Note: the PDK is modified. The flow below ran on ASAP7 with modified .lib files, in which the cells' delays, pin capacitances and power were randomly rescaled. The results are therefore not those of the original ASAP7. The other PDK files (.lef, .gds, wire RC) are unchanged.

`src/rtl/iir6_pkg.sv`:
```
// Shared constants, state encoding and result scaling for the 6th-order IIR filter.
// Optional feature: define IIR6_SAT_EN to clamp out-of-range results instead of wrapping.
package iir6_pkg;

   localparam int DW    = 32;
   localparam int FRAC  = 30;
   localparam int ACC_W = 72;
   localparam int NTAPS = 13;

   localparam logic [1:0] ST_IDLE = 2'd0;
   localparam logic [1:0] ST_MAC  = 2'd1;
   localparam logic [1:0] ST_DONE = 2'd2;

   // Apply the coefficient pre-scale, drop the fraction bits and fit the result to DW bits.
   function automatic logic signed [DW-1:0] scale_result(input logic signed [ACC_W-1:0] acc,
                                                         input logic [2:0] scale);
      logic signed [ACC_W-1:0] sh;
      logic signed [DW-1:0]    res;
      sh = (acc <<< scale) >>> FRAC;
`ifdef IIR6_SAT_EN
      // In range only when every bit above the DW sign bit matches the sign bit.
      if ((sh[ACC_W-1:DW-1] == {(ACC_W-DW+1){1'b0}}) || (sh[ACC_W-1:DW-1] == {(ACC_W-DW+1){1'b1}})) begin
         res = sh[DW-1:0];
      end else if (sh[ACC_W-1]) begin
         res = 32'sh8000_0000;
      end else begin
         res = 32'sh7FFF_FFFF;
      end
`else
      res = sh[DW-1:0];
`endif
      return res;
   endfunction

endpackage

```
`src/rtl/iir6_32bit_fixed_if.sv`:
```
// Sample, coefficient and result bundle of the IIR filter.
interface iir6_32bit_fixed_if
   import iir6_pkg::*;
   ();
   logic signed [DW-1:0] audio_in;
   logic                 data_val;
   logic [2:0]           scale;
   logic signed [DW-1:0] b1, b2, b3, b4, b5, b6, b7;
   logic signed [DW-1:0] a2, a3, a4, a5, a6, a7;
   logic signed [DW-1:0] audio_out;
   logic                 audio_out_val;

   modport master (
      output audio_in, data_val, scale,
      output b1, b2, b3, b4, b5, b6, b7,
      output a2, a3, a4, a5, a6, a7,
      input  audio_out, audio_out_val
   );

   modport slave (
      input  audio_in, data_val, scale,
      input  b1, b2, b3, b4, b5, b6, b7,
      input  a2, a3, a4, a5, a6, a7,
      output audio_out, audio_out_val
   );
endinterface

```
`src/rtl/iir6_mac.sv`:
```
// Single time-shared signed multiply-accumulate: full-width product sign-extended into the accumulator.
module iir6_mac
   import iir6_pkg::*;
(
   input  logic                    clk,
   input  logic                    rst,
   input  logic                    clr_i,
   input  logic                    en_i,
   input  logic signed [DW-1:0]    coef_i,
   input  logic signed [DW-1:0]    data_i,
   output logic signed [ACC_W-1:0] acc_o
);
   logic signed [2*DW-1:0]  prod_s;
   logic signed [ACC_W-1:0] acc_d;
   logic signed [ACC_W-1:0] acc_q;

   assign prod_s = coef_i * data_i;
   assign acc_o  = acc_q;

   // Next accumulator value: clear on a new sample, add one product per enabled cycle.
   always_comb begin
      acc_d = acc_q;
      if (clr_i) begin
         acc_d = {ACC_W{1'b0}};
      end else if (en_i) begin
         acc_d = acc_q + {{(ACC_W-2*DW){prod_s[2*DW-1]}}, prod_s};
      end else begin
         acc_d = acc_q;
      end
   end

   // Accumulator register.
   always_ff @(posedge clk or negedge rst) begin
      if (!rst) begin
         acc_q <= {ACC_W{1'b0}};
      end else begin
         acc_q <= acc_d;
      end
   end
endmodule

```
`src/rtl/iir6_32bit_fixed.sv`:
```
// 6th-order direct-form-I IIR filter, signed 32-bit fixed point, one shared MAC (13 taps per sample).
// Optional feature: define IIR6_SAT_EN to saturate the output (and fed-back y1) instead of wrapping.
module iir6_32bit_fixed
   import iir6_pkg::*;
(
   input  logic               clk,
   input  logic               rst,
   iir6_32bit_fixed_if.slave  bus
);
   logic [1:0]              state_q, state_d;
   logic [3:0]              idx_q, idx_d;
   logic signed [DW-1:0]    x_q [7];   // x_q[0] = x0 .. x_q[6] = x6
   logic signed [DW-1:0]    y_q [6];   // y_q[0] = y1 .. y_q[5] = y6
   logic signed [DW-1:0]    out_q;
   logic                    val_q;
   logic signed [DW-1:0]    coef_s, data_s;
   logic signed [ACC_W-1:0] acc_s;
   logic signed [DW-1:0]    y_s;
   logic                    start_s;

   assign start_s           = (state_q == ST_IDLE) && bus.data_val;
   assign y_s               = scale_result(acc_s, bus.scale);
   assign bus.audio_out     = out_q;
   assign bus.audio_out_val = val_q;

   iir6_mac u_mac (
      .clk    (clk),
      .rst    (rst),
      .clr_i  (start_s),
      .en_i   (state_q == ST_MAC),
      .coef_i (coef_s),
      .data_i (data_s),
      .acc_o  (acc_s)
   );

   // Sequencer: wait for a strobe, walk the 13 taps, then one result cycle.
   always_comb begin
      state_d = state_q;
      idx_d   = idx_q;
      case (state_q)
         ST_IDLE: begin
            if (bus.data_val) begin
               state_d = ST_MAC;
               idx_d   = 4'd0;
            end else begin
               state_d = ST_IDLE;
            end
         end
         ST_MAC: begin
            if (idx_q == 4'(NTAPS - 1)) begin
               state_d = ST_DONE;
               idx_d   = 4'd0;
            end else begin
               idx_d   = idx_q + 4'd1;
            end
         end
         ST_DONE: state_d = ST_IDLE;
         default: begin
            state_d = ST_IDLE;
            idx_d   = 4'd0;
         end
      endcase
   end

   // Operand mux: feed-forward taps first, then feedback taps.
   always_comb begin
      coef_s = {DW{1'b0}};
      data_s = {DW{1'b0}};
      case (idx_q)
         4'd0:    begin coef_s = bus.b1; data_s = x_q[0]; end
         4'd1:    begin coef_s = bus.b2; data_s = x_q[1]; end
         4'd2:    begin coef_s = bus.b3; data_s = x_q[2]; end
         4'd3:    begin coef_s = bus.b4; data_s = x_q[3]; end
         4'd4:    begin coef_s = bus.b5; data_s = x_q[4]; end
         4'd5:    begin coef_s = bus.b6; data_s = x_q[5]; end
         4'd6:    begin coef_s = bus.b7; data_s = x_q[6]; end
         4'd7:    begin coef_s = bus.a2; data_s = y_q[0]; end
         4'd8:    begin coef_s = bus.a3; data_s = y_q[1]; end
         4'd9:    begin coef_s = bus.a4; data_s = y_q[2]; end
         4'd10:   begin coef_s = bus.a5; data_s = y_q[3]; end
         4'd11:   begin coef_s = bus.a6; data_s = y_q[4]; end
         4'd12:   begin coef_s = bus.a7; data_s = y_q[5]; end
         default: begin coef_s = {DW{1'b0}}; data_s = {DW{1'b0}}; end
      endcase
   end

   // State, sample capture, result register and history shift.
   always_ff @(posedge clk or negedge rst) begin
      if (!rst) begin
         state_q <= ST_IDLE;
         idx_q   <= 4'd0;
         out_q   <= {DW{1'b0}};
         val_q   <= 1'b0;
         for (int i = 0; i < 7; i++) x_q[i] <= {DW{1'b0}};
         for (int i = 0; i < 6; i++) y_q[i] <= {DW{1'b0}};
      end else begin
         state_q <= state_d;
         idx_q   <= idx_d;
         val_q   <= (state_q == ST_DONE);
         if (start_s) begin
            x_q[0] <= bus.audio_in;
         end
         if (state_q == ST_DONE) begin
            out_q <= y_s;
            for (int i = 6; i > 0; i--) x_q[i] <= x_q[i-1];
            for (int i = 5; i > 0; i--) y_q[i] <= y_q[i-1];
            y_q[0] <= y_s;
         end
      end
   end
endmodule

```
`src/flat_wrapper.sv`:
```
// flat-port wrapper written by rule: the top's interface ports become plain ports
module iir6_32bit_fixed_flat import iir6_pkg::*;
  (clk, rst, bus_audio_in, bus_data_val, bus_scale, bus_b1, bus_b2, bus_b3, bus_b4, bus_b5, bus_b6, bus_b7, bus_a2, bus_a3, bus_a4, bus_a5, bus_a6, bus_a7, bus_audio_out, bus_audio_out_val);
  iir6_32bit_fixed_if bus_i ();
  input  logic clk;
  input  logic rst;
  input wire logic [$bits(bus_i.audio_in)-1:0] bus_audio_in;
  input wire logic [$bits(bus_i.data_val)-1:0] bus_data_val;
  input wire logic [$bits(bus_i.scale)-1:0] bus_scale;
  input wire logic [$bits(bus_i.b1)-1:0] bus_b1;
  input wire logic [$bits(bus_i.b2)-1:0] bus_b2;
  input wire logic [$bits(bus_i.b3)-1:0] bus_b3;
  input wire logic [$bits(bus_i.b4)-1:0] bus_b4;
  input wire logic [$bits(bus_i.b5)-1:0] bus_b5;
  input wire logic [$bits(bus_i.b6)-1:0] bus_b6;
  input wire logic [$bits(bus_i.b7)-1:0] bus_b7;
  input wire logic [$bits(bus_i.a2)-1:0] bus_a2;
  input wire logic [$bits(bus_i.a3)-1:0] bus_a3;
  input wire logic [$bits(bus_i.a4)-1:0] bus_a4;
  input wire logic [$bits(bus_i.a5)-1:0] bus_a5;
  input wire logic [$bits(bus_i.a6)-1:0] bus_a6;
  input wire logic [$bits(bus_i.a7)-1:0] bus_a7;
  output wire logic [$bits(bus_i.audio_out)-1:0] bus_audio_out;
  output wire logic [$bits(bus_i.audio_out_val)-1:0] bus_audio_out_val;
  assign bus_i.audio_in = bus_audio_in;
  assign bus_i.data_val = bus_data_val;
  assign bus_i.scale = bus_scale;
  assign bus_i.b1 = bus_b1;
  assign bus_i.b2 = bus_b2;
  assign bus_i.b3 = bus_b3;
  assign bus_i.b4 = bus_b4;
  assign bus_i.b5 = bus_b5;
  assign bus_i.b6 = bus_b6;
  assign bus_i.b7 = bus_b7;
  assign bus_i.a2 = bus_a2;
  assign bus_i.a3 = bus_a3;
  assign bus_i.a4 = bus_a4;
  assign bus_i.a5 = bus_a5;
  assign bus_i.a6 = bus_a6;
  assign bus_i.a7 = bus_a7;
  assign bus_audio_out = bus_i.audio_out;
  assign bus_audio_out_val = bus_i.audio_out_val;
  iir6_32bit_fixed u_core (.clk(clk), .rst(rst), .bus(bus_i));
endmodule
```
`config.mk`:
```
export PLATFORM = asap7
export DESIGN_NAME = iir6_32bit_fixed_flat
export DESIGN_NICKNAME = d
export VERILOG_FILES = /design/src/rtl/iir6_pkg.sv /design/src/rtl/iir6_32bit_fixed_if.sv /design/src/rtl/iir6_mac.sv /design/src/rtl/iir6_32bit_fixed.sv /design/src/flat_wrapper.sv
export SDC_FILE = /design/constraint.sdc
export NUM_CORES = 2
export LEC_CHECK = 0
export ABC_AREA = 1
export BUFFER_PORTS_ARGS = -buffer_cell BUFx2_ASAP7_75t_R
export CAP_MARGIN = 20
export CELL_PAD_IN_SITES_DETAIL_PLACEMENT = 2
export CELL_PAD_IN_SITES_GLOBAL_PLACEMENT = 2
export CORE_MARGIN = 0.75
export CORE_UTILIZATION = 30
export CORNER = TC
export DETAILED_ROUTE_END_ITERATION = 8
export PLACE_DENSITY_LB_ADDON = 0.1
export SYNTH_ARGS = -nofsm -noshare
export SYNTH_HDL_FRONTEND = slang
export SYNTH_SLANG_ARGS = --single-unit
export TC_NLDM_LIB_FILES = /design/modified/asap7sc7p5t_AO_RVT_TT_nldm_211120.lib /design/modified/asap7sc7p5t_INVBUF_RVT_TT_nldm_220122.lib /design/modified/asap7sc7p5t_OA_RVT_TT_nldm_211120.lib /design/modified/asap7sc7p5t_SIMPLE_RVT_TT_nldm_211120.lib /design/modified/asap7sc7p5t_SEQ_RVT_TT_nldm_220123.lib
```
`constraint.sdc`:
```
# times in ps, capacitances in fF
create_clock -name clk -period 2480 [get_ports clk]
set_input_delay 248 -clock clk [delete_from_list [all_inputs] [get_ports clk]]
set_output_delay 248 -clock clk [all_outputs]
set_load 5 [all_outputs]
```
`asap7_excerpts/config.mk`:
```
# Excerpt of asap7/config.mk
# A value set with ?= is a default, which the design's own settings replace.
export DONT_USE_CELLS          = *x1p*_ASAP7* *xp*_ASAP7*
export DONT_USE_CELLS          += SDF* ICG*
export PLACE_DENSITY ?= 0.60
export MIN_ROUTING_LAYER       ?= M2
export MIN_CLK_ROUTING_LAYER   ?= M4
export MAX_ROUTING_LAYER       ?= M7
```
`asap7_excerpts/tech.lef`:
```
# Excerpt of asap7/lef/asap7_tech_1x_201209.lef
LAYER M2
  TYPE ROUTING ;
  DIRECTION HORIZONTAL ;
  WIDTH 0.018 ;
  PITCH 0.045 0.036 ;
END M2
LAYER M3
  TYPE ROUTING ;
  DIRECTION VERTICAL ;
  PITCH 0.036 ;
  WIDTH 0.018 ;
END M3
LAYER M4
  TYPE ROUTING ;
  DIRECTION HORIZONTAL ;
  PITCH 0.048 ;
  WIDTH 0.024 ;
END M4
LAYER M5
  TYPE ROUTING ;
  DIRECTION VERTICAL ;
  PITCH 0.048 ;
  WIDTH 0.024 ;
END M5
LAYER M6
  TYPE ROUTING ;
  DIRECTION HORIZONTAL ;
  PITCH 0.064 ;
  WIDTH 0.032 ;
END M6
LAYER M7
  TYPE ROUTING ;
  DIRECTION VERTICAL ;
  PITCH 0.064 ;
  WIDTH 0.032 ;
  TYPE ROUTING ;
  DIRECTION VERTICAL ;
END M7
# Excerpt of asap7/lef/asap7sc7p5t_28_R_1x_220121a.lef
SITE asap7sc7p5t
  CLASS CORE ;
  SIZE 0.054 BY 0.270 ;
END asap7sc7p5t
```
`asap7_excerpts/setRC.tcl`:
```
# Excerpt of asap7/setRC.tcl
# Resistance in kohm and capacitance in fF, per um of wire. Final timing uses extracted values instead.
set_layer_rc -layer M2 -resistance 4.62311E-02 -capacitance 1.84542E-01
set_layer_rc -layer M3 -resistance 3.63251E-02 -capacitance 1.53955E-01
set_layer_rc -layer M4 -resistance 2.03083E-02 -capacitance 1.89434E-01
set_layer_rc -layer M5 -resistance 1.93005E-02 -capacitance 1.71593E-01
set_layer_rc -layer M6 -resistance 1.18619E-02 -capacitance 1.76146E-01
set_layer_rc -layer M7 -resistance 1.25311E-02 -capacitance 1.47030E-01
set_wire_rc -signal -resistance 3.23151E-02 -capacitance 1.73323E-01
set_wire_rc -clock -resistance 5.13971E-02 -capacitance 1.44549E-01
```
`asap7_excerpts/modified/cells.lib`:
```
/* modified .lib (not the original values) */
/* An excerpt, not the whole library; the values are the modified ones that the flow read. It holds,
   for a selection of cell families, the type with the most instances after synthesis. It also
   covers part of the worst setup path after layout. Some of that path's arcs have their delay
   table, with only the index points near the path's slews and loads. Where several tables fit an
   arc's edges, the slowest sets its delay; tables that set no delay on this path are left out. The
   other tables are samples, cut to their first index points. Units and nominal conditions, the same
   in each file, are given once. Everything else is left out. */
/* /design/modified/asap7sc7p5t_AO_RVT_TT_nldm_211120.lib (modified) */
library (asap7sc7p5t_AO_RVT_TT_nldm_211120) {
  delay_model : table_lookup;
  capacitive_load_unit (1,ff);
  leakage_power_unit : "1pW";
  time_unit : "1ps";
  voltage_unit : "1V";
  nom_voltage : 0.7;
  lu_table_template (delay_template_7x7_x1) {
    variable_1 : input_net_transition;
    variable_2 : total_output_net_capacitance;
  }
  cell (AO21x1_ASAP7_75t_R) {
    area : 0.08748;
    leakage_power () {
      value : 87.3598;
    }
    pin (Y) {
      direction : output;
      function : "(A1 * A2) + (B)";
    }
    pin (A1) {
      direction : input;
      capacitance : 0.567145;
    }
    pin (A2) {
      direction : input;
      capacitance : 0.58142;
    }
    pin (B) {
      direction : input;
      capacitance : 0.582152;
    }
  }
  cell (AO221x1_ASAP7_75t_R) {
    area : 0.1458;
    pin (Y) {
      direction : output;
      function : "(A1 * A2) + (B1 * B2) + (C)";
      timing () {
        related_pin : "C";
        timing_sense : positive_unate;
        timing_type : combinational;
        when : "(A1 * !A2 * B1 * !B2)";
        cell_fall (delay_template_7x7_x1) {
          index_1 ("5, 10, 20, 40");
          index_2 ("0.72, 1.44, 2.88");
          values ( \
            "33.1493, 37.1981, 43.9085", \
            "34.5491, 38.6157, 45.3438", \
            "37.3257, 41.411, 48.1286", \
            "42.681, 46.7622, 53.5064" \
          );
        }
      }
    }
    pin (A1) {
      direction : input;
      capacitance : 0.481348;
    }
    pin (A2) {
      direction : input;
      capacitance : 0.446358;
    }
    pin (B1) {
      direction : input;
      capacitance : 0.528193;
    }
    pin (B2) {
      direction : input;
      capacitance : 0.494653;
    }
    pin (C) {
      direction : input;
      capacitance : 0.491291;
    }
  }
}
/* /design/modified/asap7sc7p5t_INVBUF_RVT_TT_nldm_220122.lib (modified) */
library (asap7sc7p5t_INVBUF_RVT_TT_nldm_211120) {
  lu_table_template (delay_template_7x7_x1) {
    variable_1 : input_net_transition;
    variable_2 : total_output_net_capacitance;
  }
  power_lut_template (power_template_7x7_x1) {
    variable_1 : input_transition_time;
    variable_2 : total_output_net_capacitance;
  }
  cell (BUFx2_ASAP7_75t_R) {
    area : 0.0729;
    leakage_power () {
      value : 79.1271;
    }
    pin (Y) {
      direction : output;
      function : "A";
    }
    pin (A) {
      direction : input;
      capacitance : 0.502222;
    }
  }
  cell (BUFx6f_ASAP7_75t_R) {
    area : 0.1458;
    pin (Y) {
      direction : output;
      function : "A";
      timing () {
        related_pin : "A";
        timing_sense : positive_unate;
        timing_type : combinational;
        cell_fall (delay_template_7x7_x1) {
          index_1 ("80, 160");
          index_2 ("23.04, 46.08");
          values ( \
            "61.3879, 77.4799", \
            "76.6833, 92.8691" \
          );
        }
      }
    }
    pin (A) {
      direction : input;
      capacitance : 1.1307;
    }
  }
  cell (INVx1_ASAP7_75t_R) {
    area : 0.04374;
    leakage_power () {
      value : 32.7416;
    }
    pin (Y) {
      direction : output;
      function : "!A";
      timing () {
        related_pin : "A";
        timing_sense : negative_unate;
        timing_type : combinational;
        cell_rise (delay_template_7x7_x1) {
          index_1 ("10, 20, 40");
          index_2 ("0.72, 1.44, 2.88, 5.76");
          values ( \
            "11.4832, 15.333, 22.853, 37.9342", \
            "15.303, 20.1546, 27.9373, 42.8439", \
            "20.7107, 27.3222, 37.2717, 52.7497" \
          );
        }
      }
      internal_power () {
        related_pin : "A";
        rise_power (power_template_7x7_x1) {
          index_1 ("5, 10");
          index_2 ("0.72, 1.44");
          values ( \
            "0.130086, 0.13349", \
            "0.124374, 0.127585" \
          );
        }
      }
    }
    pin (A) {
      direction : input;
      capacitance : 0.867899;
    }
  }
}
/* /design/modified/asap7sc7p5t_OA_RVT_TT_nldm_211120.lib (modified) */
library (asap7sc7p5t_OA_RVT_TT_nldm_211120) {
  lu_table_template (delay_template_7x7_x1) {
    variable_1 : input_net_transition;
    variable_2 : total_output_net_capacitance;
  }
  cell (OAI21x1_ASAP7_75t_R) {
    area : 0.11664;
    leakage_power () {
      value : 53.2323;
    }
    pin (Y) {
      direction : output;
      function : "(!A1 * !A2) + (!B)";
      timing () {
        related_pin : "A1";
        timing_sense : negative_unate;
        timing_type : combinational;
        cell_rise (delay_template_7x7_x1) {
          index_1 ("5, 10, 20");
          index_2 ("0.72, 1.44, 2.88");
          values ( \
            "18.0803, 23.0675, 32.9651", \
            "20.735, 25.7722, 35.7324", \
            "26.2416, 31.5403, 41.535" \
          );
        }
      }
    }
    pin (A1) {
      direction : input;
      capacitance : 1.42387;
    }
    pin (A2) {
      direction : input;
      capacitance : 1.2192;
    }
    pin (B) {
      direction : input;
      capacitance : 1.60088;
    }
  }
}
/* /design/modified/asap7sc7p5t_SIMPLE_RVT_TT_nldm_211120.lib (modified) */
library (asap7sc7p5t_SIMPLE_RVT_TT_nldm_211120) {
  lu_table_template (delay_template_7x7_x1) {
    variable_1 : input_net_transition;
    variable_2 : total_output_net_capacitance;
  }
  power_lut_template (power_template_7x7_x1) {
    variable_1 : input_transition_time;
    variable_2 : total_output_net_capacitance;
  }
  cell (AND2x2_ASAP7_75t_R) {
    area : 0.08748;
    leakage_power () {
      value : 121.327;
    }
    pin (Y) {
      direction : output;
      function : "(A * B)";
      timing () {
        related_pin : "B";
        timing_sense : positive_unate;
        timing_type : combinational;
        cell_fall (delay_template_7x7_x1) {
          index_1 ("80, 160");
          index_2 ("1.44, 2.88");
          values ( \
            "57.5015, 62.4086", \
            "75.8946, 81.3809" \
          );
        }
      }
    }
    pin (A) {
      direction : input;
      capacitance : 0.599324;
    }
    pin (B) {
      direction : input;
      capacitance : 0.652639;
    }
  }
  cell (FAx1_ASAP7_75t_R) {
    area : 0.20412;
    leakage_power () {
      value : 120.948;
    }
    pin (CON) {
      direction : output;
      function : "(!A * !B) + (!A * !CI) + (!B * !CI)";
      internal_power () {
        related_pin : "CI";
        when : "(!A * B)";
        rise_power (power_template_7x7_x1) {
          index_1 ("5, 10, 20");
          index_2 ("0.72, 1.44");
          values ( \
            "0.18538, 0.1861", \
            "0.184069, 0.184702", \
            "0.180067, 0.181989" \
          );
        }
      }
    }
    pin (SN) {
      direction : output;
      function : "(A * B * !CI) + (A * !B * CI) + (!A * B * CI) + (!A * !B * !CI)";
      timing () {
        related_pin : "A";
        timing_sense : positive_unate;
        timing_type : combinational;
        when : "(B * !CI)";
        cell_fall (delay_template_7x7_x1) {
          index_1 ("20, 40, 80");
          index_2 ("0.72, 1.44");
          values ( \
            "43.8159, 58.0762", \
            "48.9754, 63.4776", \
            "57.8289, 73.1217" \
          );
        }
      }
    }
    pin (A) {
      direction : input;
      capacitance : 2.08273;
    }
    pin (B) {
      direction : input;
      capacitance : 2.27625;
    }
    pin (CI) {
      direction : input;
      capacitance : 1.70368;
    }
  }
  cell (NAND2x1_ASAP7_75t_R) {
    area : 0.08748;
    leakage_power () {
      value : 47.4425;
    }
    pin (Y) {
      direction : output;
      function : "(!A) + (!B)";
      timing () {
        related_pin : "B";
        timing_sense : negative_unate;
        timing_type : combinational;
        cell_rise (delay_template_7x7_x1) {
          index_1 ("40, 80, 160");
          index_2 ("1.44, 2.88, 5.76");
          values ( \
            "29.4911, 39.1509, 54.7792", \
            "40.2124, 53.2987, 73.2061", \
            "55.4017, 73.3893, 101.026" \
          );
        }
      }
    }
    pin (A) {
      direction : input;
      capacitance : 1.30704;
    }
    pin (B) {
      direction : input;
      capacitance : 1.30724;
    }
  }
  cell (NOR2x1_ASAP7_75t_R) {
    area : 0.08748;
    leakage_power () {
      value : 46.7758;
    }
    pin (Y) {
      direction : output;
      function : "(!A * !B)";
    }
    pin (A) {
      direction : input;
      capacitance : 1.11151;
    }
    pin (B) {
      direction : input;
      capacitance : 1.12907;
    }
  }
  cell (NOR2x2_ASAP7_75t_R) {
    area : 0.1458;
    pin (Y) {
      direction : output;
      function : "(!A * !B)";
      timing () {
        related_pin : "B";
        timing_sense : negative_unate;
        timing_type : combinational;
        cell_fall (delay_template_7x7_x1) {
          index_1 ("40, 80, 160, 320");
          index_2 ("11.52, 23.04");
          values ( \
            "54.9113, 82.9367", \
            "73.331, 104.902", \
            "99.2934, 141.308", \
            "134.614, 191" \
          );
        }
      }
    }
    pin (A) {
      direction : input;
      capacitance : 2.14318;
    }
    pin (B) {
      direction : input;
      capacitance : 2.27642;
    }
  }
  cell (OR5x1_ASAP7_75t_R) {
    area : 0.11664;
    leakage_power () {
      value : 52.239;
    }
    pin (Y) {
      direction : output;
      function : "(A) + (B) + (C) + (D) + (E)";
      timing () {
        related_pin : "A";
        timing_sense : positive_unate;
        timing_type : combinational;
        cell_fall (delay_template_7x7_x1) {
          index_1 ("10, 20, 40");
          index_2 ("2.88, 5.76, 11.52, 23.04");
          values ( \
            "91.887, 113.968, 152.123, 223.142", \
            "95.7327, 117.811, 156.04, 226.989", \
            "105.413, 127.808, 166.052, 236.947" \
          );
        }
      }
    }
    pin (A) {
      direction : input;
      capacitance : 0.470162;
    }
    pin (B) {
      direction : input;
      capacitance : 0.427397;
    }
    pin (C) {
      direction : input;
      capacitance : 0.425885;
    }
    pin (D) {
      direction : input;
      capacitance : 0.426459;
    }
    pin (E) {
      direction : input;
      capacitance : 0.460409;
    }
  }
  cell (TIEHIx1_ASAP7_75t_R) {
    area : 0.04374;
    leakage_power () {
      value : 0.42088;
    }
    pin (H) {
      direction : output;
      function : "1";
    }
  }
  cell (XOR2x2_ASAP7_75t_R) {
    area : 0.16038;
    leakage_power () {
      value : 177.078;
    }
    pin (Y) {
      direction : output;
      function : "(A * !B) + (!A * B)";
      timing () {
        related_pin : "A";
        timing_sense : positive_unate;
        timing_type : combinational;
        when : "!B";
        cell_fall (delay_template_7x7_x1) {
          index_1 ("10, 20, 40, 80");
          index_2 ("1.44, 2.88");
          values ( \
            "30.3203, 34.3065", \
            "33.8392, 37.8132", \
            "41.0181, 44.9944", \
            "52.0153, 56.1846" \
          );
        }
      }
    }
    pin (A) {
      direction : input;
      capacitance : 1.11421;
    }
    pin (B) {
      direction : input;
      capacitance : 1.17616;
    }
  }
}
/* /design/modified/asap7sc7p5t_SEQ_RVT_TT_nldm_220123.lib (modified) */
library (asap7sc7p5t_SEQ_RVT_TT_nldm_220123) {
  lu_table_template (delay_template_7x7) {
    variable_1 : input_net_transition;
    variable_2 : total_output_net_capacitance;
  }
  power_lut_template (passive_power_template_7x1) {
    variable_1 : input_transition_time;
  }
  cell (DFFASRHQNx1_ASAP7_75t_R) {
    area : 0.37908;
    leakage_power () {
      value : 233.73;
    }
    pin (QN) {
      direction : output;
      function : "IQN";
      timing () {
        related_pin : "CLK";
        timing_sense : non_unate;
        timing_type : rising_edge;
        cell_rise (delay_template_7x7) {
          index_1 ("5, 10, 20");
          index_2 ("5.76, 11.52, 23.04");
          values ( \
            "94.9304, 124.064, 179.269", \
            "97.0061, 126.14, 181.344", \
            "101.036, 130.195, 185.212" \
          );
        }
      }
    }
    pin (CLK) {
      direction : input;
      capacitance : 0.444383;
      internal_power () {
        when : "(!D * !RESETN * !SETN * !QN)";
        rise_power (passive_power_template_7x1) {
          index_1 ("5, 10, 20");
          values ( \
            "0.277695, 0.274672, 0.269597" \
          );
        }
      }
    }
    pin (D) {
      direction : input;
      capacitance : 0.539212;
    }
    pin (RESETN) {
      direction : input;
      capacitance : 0.710198;
    }
    pin (SETN) {
      direction : input;
      capacitance : 1.03627;
    }
    ff (IQN,IQNN) {
      clear : "!SETN";
      clocked_on : "CLK";
      next_state : "!D";
      preset : "!RESETN";
    }
  }
}
```
(results with the modified .lib)
======== Yosys cells after proc, flatten, opt, wreduce, memory -nomap -nowiden ========
Index checks and enable logic that the tools add are counted.
W data, S select, Z words.
word-level totals
  logic and storage cells ................. 53
  flip-flop bits (word level) ............. 495
  input bits .............................. 454
  output and inout port bits .............. 33
operators by class
  reductions and logical operators ........ 5
  $add $sub $neg .......................... 2
  multipliers ............................. 1
  shifts and indexed selects .............. 1
  muxes and demuxes ....................... 10
  equality and inequality tests ........... 16
  bitwise gates (word level) .............. 1
operators by type and width
  operator               count
  $pmux W32 S13          2
  $mux W72               2
  $add A72 B72 Y72       1
  $sshl A72 B3 Y62       1
  $mul A32 B32 Y64       1
  $eq A4 B4 Y1 const B   5
  $eq A4 B3 Y1 const B   4
  $pmux W4 S3            1
  $eq A4 B2 Y1 const B   2
  $mux W4                2
  $add A4 B1 Y4 const B  1
  $eq A4 B1 Y1 const B   1
  $logic_not A4 Y1       1
  $pmux W2 S2            1
  $eq A2 B1 Y1 const B   1
  $eq A2 B2 Y1 const B   1
  $logic_not A2 Y1       1
  $mux W2                1
  $ne A2 B1 Y1 const B   1
  $ne A2 B2 Y1 const B   1
  $reduce_and A2 Y1      1
  $reduce_bool A2 Y1     1
  $logic_and A1 B1 Y1    1
  $mux W1                1
  $not A1 Y1             1

======== Logic depth before layout (Yosys ltp) ========
  depth in word-level cells ............... 6
  mapped depth ............................ 58
  mapped depth without buffers ............ 52

======== Modules after synthesis ========
Synthesis repeated with hierarchy kept, for this count alone.
unflattened totals
  cells, all modules ...................... 9273
  area total of the unflattened synthesis .. 1034.611 um^2
by module, submodules not included
  module            cells an instance  seq. area each (um^2)  area an instance (um^2)  instances
  iir6_mac          6256               27.294                 640.397                  1
  iir6_32bit_fixed  3017               160.351                394.214                  1

======== Least setup slack after synthesis ========
Ideal clock, no wire load.
  kind .................................... register -> register
  start point ............................. register u_core.idx_q[2]
  end point ............................... register u_core.u_mac.acc_q[61] (netlist: u_core.u_mac.acc_o[61])
  clock period less this slack ............ 2257.6 ps
  data arrival time ....................... 2233.4 ps
  buffers on the path ..................... 9
  setup slack ............................. 222.4 ps
  library setup time ...................... 24.2 ps
  cell stages (with the launch flop) ...... 57
  required time ........................... 2455.8 ps
  cells stage by stage .................... DFFASRHQNx1 INVx3 NAND2x2 NOR2x2 BUFx6f BUFx2 BUFx2 BUFx2 BUFx2 BUFx2 AO32x1 OR5x1 BUFx2 BUFx2 BUFx2 AND2x2 FAx1 INVx1 [... 21 more ...] AO21x1 AO21x1 AO21x1 AO21x1 AO21x1 AOI21x1 XNOR2x2 XOR2x2 INVx1 AOI21x1 INVx1 NOR2x1 NAND2x1 NOR2x1 AOI21x1 NAND2x1 AOI21x1 AO21x1
between the ends
  cells in the longest elaborated chain, start to end .. 6
  elaborated cells between the ends (all ways) .. 19
  classes of those cells .................. add/sub (1); mul (1); eq/ne (12); mux (4); reduce/logical (1)
RTL lines
  item                                        line                    source
  start: declaration                          iir6_32bit_fixed.sv:11  logic [3:0] idx_q, idx_d;
  start signal: assignment                    iir6_32bit_fixed.sv:98  idx_q <= idx_d;
  $eq A4 B4 Y1, or another cell as far along  iir6_32bit_fixed.sv:69  case (idx_q)
  $pmux W32 S13                               iir6_32bit_fixed.sv:69
  $mul A32 B32 Y64 *                          iir6_mac.sv:17          assign prod_s = coef_i * data_i;
  $add A72 B72 Y72 *                          iir6_mac.sv:26          acc_d = acc_q + {{(ACC_W-2*DW){prod_s[2*DW-1]}}, prod_s};
  $mux W72 *                                  iir6_mac.sv:25          end else if (en_i) begin
  $mux W72 *                                  iir6_mac.sv:23          if (clr_i) begin
  end signal: assignment                      iir6_mac.sv:35          acc_q <= {ACC_W{1'b0}};
  end: declaration                            iir6_mac.sv:15          logic signed [ACC_W-1:0] acc_q;
Mark *: on every way between the ends. The rest lies on a longest branch, timed or not. The select of a mux whose other input is x is not followed.
A chain may end at the register's enable or synchronous reset.

======== Worst setup path in the final report ========
  start point ............................. register u_core.idx_q[1]
  end point ............................... register u_core.u_mac.acc_q[61] (netlist: u_core.u_mac.acc_o[61])
Same word-level chain as after synthesis.

======== The excerpt's cells in the synthesized netlist ========
instances and area
  library cell      count  area (um^2)
  INVx1             2434   106.463
  AND2x2            1148   100.427
  FAx1              1023   208.815
  AO21x1            840    73.483
  NOR2x1            720    62.986
  DFFASRHQNx1       485    183.854
  BUFx2             470    34.263
  NAND2x1           342    29.918
  XOR2x2            316    50.680
  AO221x1           54     7.873
  OAI21x1           42     4.899
  OR5x1             37     4.316
  NOR2x2            14     2.041
  BUFx6f            3      0.437
  TIEHIx1           1      0.044
  other types (28)  828    101.827
  total             8757   972.326

======== Cell delays on the worst setup path of the routed design ========
Extracted parasitics: loads include the wires, and delays are computed at the effective capacitance, not at the whole load.
launch
  kind .................................... register -> register
  clock arrival at the launching flip-flop .. 111.6 ps
arc by arc
  library cell       arc        edges         wire delay to the input (ps)  input slew (ps)  load (fF)  arc delay (ps)
  DFFASRHQNx1        CLK to QN  rise to rise  0.0                           19.5             9.48       119.4
  INVx2              A to Y     rise to fall  0.2                           117.7            8.57       59.7
  NAND2x2            B to Y     fall to rise  1.4                           76.5             10.84      68.7
  NOR2x2             B to Y     rise to fall  1.5                           104.5            13.40      85.2
  BUFx6f             A to Y     fall to fall  1.7                           106.4            24.36      55.8
  AO32x1             B2 to Y    fall to fall  25.0                          90.8             0.82       59.8
  AO221x1            C to Y     fall to fall  0.1                           17.3             0.66       36.2
  AO221x1            C to Y     fall to fall  0.1                           16.2             0.76       36.5
  OR5x1              A to Y     fall to fall  0.1                           17.6             9.85       141.1
  BUFx6f             A to Y     fall to fall  3.5                           155.2            34.06      67.3
  AND2x2             B to Y     fall to fall  19.0                          90.8             2.15       62.4
  FAx1               A to SN    fall to fall  0.1                           21.9             0.99       49.5
  [... 24 more ...]  -          -             -                             -                -          -
  XNOR2x2            B to Y     rise to fall  0.2                           30.6             4.56       51.9
  XOR2x2             A to Y     fall to fall  0.6                           26.2             2.35       38.5
  INVx1              A to Y     fall to rise  0.2                           17.8             3.69       30.8
  AOI21x1            B to Y     rise to fall  0.4                           48.5             2.49       26.2
  INVx1              A to Y     fall to rise  0.2                           34.4             1.23       23.5
  NOR2x1             B to Y     rise to fall  0.1                           26.5             2.21       28.9
  NAND2x1            B to Y     fall to rise  0.2                           40.4             2.52       36.7
  NOR2x1             B to Y     rise to fall  0.3                           42.6             2.47       37.2
  AOI21x1            A1 to Y    fall to rise  0.1                           43.6             3.56       34.3
  NAND2x1            A to Y     rise to fall  0.4                           46.1             1.08       20.0
  AOI21x1            A2 to Y    fall to rise  0.1                           22.8             0.61       16.0
  AO21x1             A1 to Y    rise to rise  0.0                           44.4             0.63       26.3
at the end point
  data arrival time ....................... 2469.8 ps
  required time ........................... 2566.3 ps
  setup slack ............................. 96.5 ps

(results with the modified .lib)
==> results.md <==
- Outcome: complete, no violations
- Finished Layout Cells: 10161
- Max frequency: 420 MHz
- DIE AREA: 3410 µm²
- CP most frequent cell: INVx1
- Row Count: 210
- Worst-Margin Slew: 300 ps
- DR vias/cell: 7.28
- Setup CP Type: reg2reg
- Post-Syn Area: 972 µm²
- Main combinational cell family by area after synthesis: simple AND/OR/NAND/NOR gates
- Hold/Removal Path Class: reg2reg
- Area Overhead vs Synth: 8.37%
- Setup Skew: 14.2 ps
- Die X: 58.4 µm
- Finish-stage setup viols: 0
- Main area contributors after synthesis: FAx1, DFFASRHQNx1, INVx1
- H-tree depth: 2
- Share of the yosys chip area belonging to registers: 18.9%
- Simple-Gate Fraction of Synth Area: 22.6%
- Worst hold path depth: 1
- Detailed Route WL: 34.1 mm
- Top cell type's share of synthesized area: 21.5%
- First-pass GRT wire length: 48.4 mm
- Worst slew margin: 6.36%
- Hold path endpoint: u_core.bus.audio_out[2]
- Max stage delay cell, worst path: OR5x1
- Die Y: 58.4 µm
- Clock Tree Buf Depth: 3
- # clock sinks: 485
- Crit start category: flip-flop
- Minimum clock period: 2384 ps
- Hold Path Origin: u_core.bus.audio_out[2]
- Clock root cell: BUFx16f
- Port Buffers: 486
- Post-synth cell types: 43
- CP Capture Type: flip-flop
- Adder-cell share of the synthesized area: 21.8%
- CTS tree: done
- Compound-Gate Fraction of Synth Area: 15.9%
- Number of I/O pins: 487
- Drt first-iter violations: 1655
- Routability cong.: 0.595
- Main synth FF type: DFFASRHQNx1
- DRC violations left: 0
- Arr. time, crit path: 2470 ps
- Tot GR Track Use: 11.8%
- Fin crit share: 96.1%
- Vias: 74018
- Number of slew-limit violations in the final report: 0
- Fillers: 19454
- Commonest non-fill, non-tap cell in the layout: INVx1
- Worst R2R Setup Slack: 96 ps
- Drt first pass iters: 4
- Antenna fix cells: 0
- Num CTS Buffers: 35
- Asr flop ratio synth: 100%
- Clock Latency Late Sink: 115 ps
- Reg2Reg Launch Point: u_core.idx_q[1]
- CP max stage delay: 141 ps
- Reg2reg end: u_core.u_mac.acc_o[61]
- Final ANT Viol Nets: 0
- Number of hold buffers added after cts: 0
- FF+latch count, synth: 485
- Largest net degree at the start of global routing: 94
- Final Hold Viols: 0
- Share of cells above drive strength 1: 25.4%
- DP HPWL: 27.8 mm
- Layout Nets: 10979
- GRT Residual Overflow: 0
- Mapped Avg Cell Area: 0.111 µm²
- Worst Path Required: 2566 ps
- Most frequent cells in the layout: INVx1, AND2x2, FAx1
- Area leader, netlist: FAx1
- RSZ-0062 raised after global routing: no
- Area of the core: 3230 µm²
- Fin Setup TNS: 0 ps
- XOR/XNOR Fraction of Synth Area: 6.09%
- WL per Instance: 3.36 µm
- Post-synthesis cell count: 8757
- Reg clk slew, reported paths: 19 ps
- Max FO, Critical Path: 27
- MaxCap Viol Count: 0
- Vias in the first global route: 72107
- Worst reg-to-reg path cell count: 47
- YS warnings: 1
- Initial Utilization: 30.1%
- Placed cells: 10093
==> critical path, delay by kind of cell, from the launching register on <==
kind	cells	cell delay, ps
XOR/XNOR	3	169
flip-flops	1	119
adder cells (fa/ha/maj)	8	523
AND/OR/NAND/NOR	10	555
AO/OA/AOI/OAI	14	464
buffers and inverters	12	463
==> registers in the layout, summed over array words and instances, names as in the netlist <==
name                      count
u_core.bus.audio_out         32
u_core.bus.audio_out_val      1
u_core.u_mac.acc_o           62
u_core.y_q                  160
u_core.state_q                2
u_core.idx_q                  4
u_core.x_q                  224
==> Yosys cell counts (3+ instances only) <==
cell and instances:
NOR3x1 3, BUFx6f 3, BUFx2 470, AND4x1 5
AO32x1 169, AOI211x1 10, AOI21x1 155, FAx1 1023
OAI21x1 42, NOR2x2 14, INVx2 5, AO21x2 5
OA211x2 3, OA22x2 15, XNOR2x2 53, NAND2x1 342
NAND3x1 27, AND2x4 3, AO21x1 840, OR2x2 7
AND3x1 85, XOR2x2 316, NOR2x1 720, AO22x1 47
AND2x2 1148, AO31x2 6, INVx1 2434, NAND2x2 7
AND5x1 30, DFFASRHQNx1 485, OR5x1 37, MAJx2 22
BUFx3 6, OA21x2 36, AOI22x1 86, OR3x1 22
OAI22x1 16, AO221x1 54
==> stage by stage <==
step                instance area [µm²]  hold slack (ps)  utilization, %  setup slack (ps)
finish                             1050             72.6            32.7              96.5
global route                       1050             74.6            32.7              1.68
CTS                                1050             72.5            32.6              86.1
detailed placement                 1030             72.3            32.1              88.5
global placement                   1030             72.5            32.1              99.8
floorplan                           993             70.0               -               222
==> cell families (layout without fill, tap and decap cells) <==
logic type / after synthesis / count (layout)
other: 1 / 485
adders and majority gates: 1045 / 1045
xor gates and xnor gates: 369 / 369
buffers and inverters: 2922 / 3210
and+or+nand+nor: 2451 / 2451
AOI/OAI and AO/OA: 1484 / 1484
DFF: 485 / 485
==> metal layers <==
metal | vias up | part of all wire [%] | global-route usage [%] | routed length, µm
M4 | 482 | 6.0 | 2.24 | 2030
M3 | 3022 | 51 | 25.7 | 17600
M2 | 45683 | 41 | 27.9 | 13800
M1 | 24829 | - | - | -
M5 | 2 | 2.0 | 1.39 | 685
M7 | - | 0 | 0 | 0
M6 | 0 | 0.0029 | 0 | 1
==> what timing repair did <==
item,CTS,global route
endpoints found under the setup margin,0,8
setup buffers,0,4
resized for setup,0,3
hold endpoints to repair,0,0
==> area by class of cell <==
class | count | area (µm²) | share of cell area [%]
Inverter | 2441 | 107 | 10.2
Tap cell | 632 | 18.4 | 1.75
Timing Repair Buffer | 705 | 58.0 | 5.51
Clock buffer | 48 | 17.4 | 1.65
Multi-Input combinational cell | 5349 | 646 | 61.3
Clock inverter | 16 | 1.56 | 0.148
Sequential cell | 485 | 184 | 17.4
Tie cell | 485 | 21.2 | 2.01
==> how the worst max path moves through the flow <==
| stage | from | to | slack [ps] | cells after the start |
|---|---|---|---|---|
| floorplan | u_core.idx_q[2] | u_core.u_mac.acc_o[61] | 222 | 56 |
| global placement | u_core.idx_q[1] | u_core.u_mac.acc_o[61] | 100 | 47 |
| detailed placement | u_core.idx_q[0] | u_core.u_mac.acc_o[61] | 88 | 48 |
| CTS | u_core.idx_q[0] | u_core.u_mac.acc_o[61] | 86 | 48 |
| global route | u_core.idx_q[1] | u_core.u_mac.acc_o[59] | 2 | 42 |
| finish | u_core.idx_q[1] | u_core.u_mac.acc_o[61] | 96 | 47 |
Power is not shown: default switching activity piles up to over one toggle a cycle in this logic, so the estimate is an artifact.
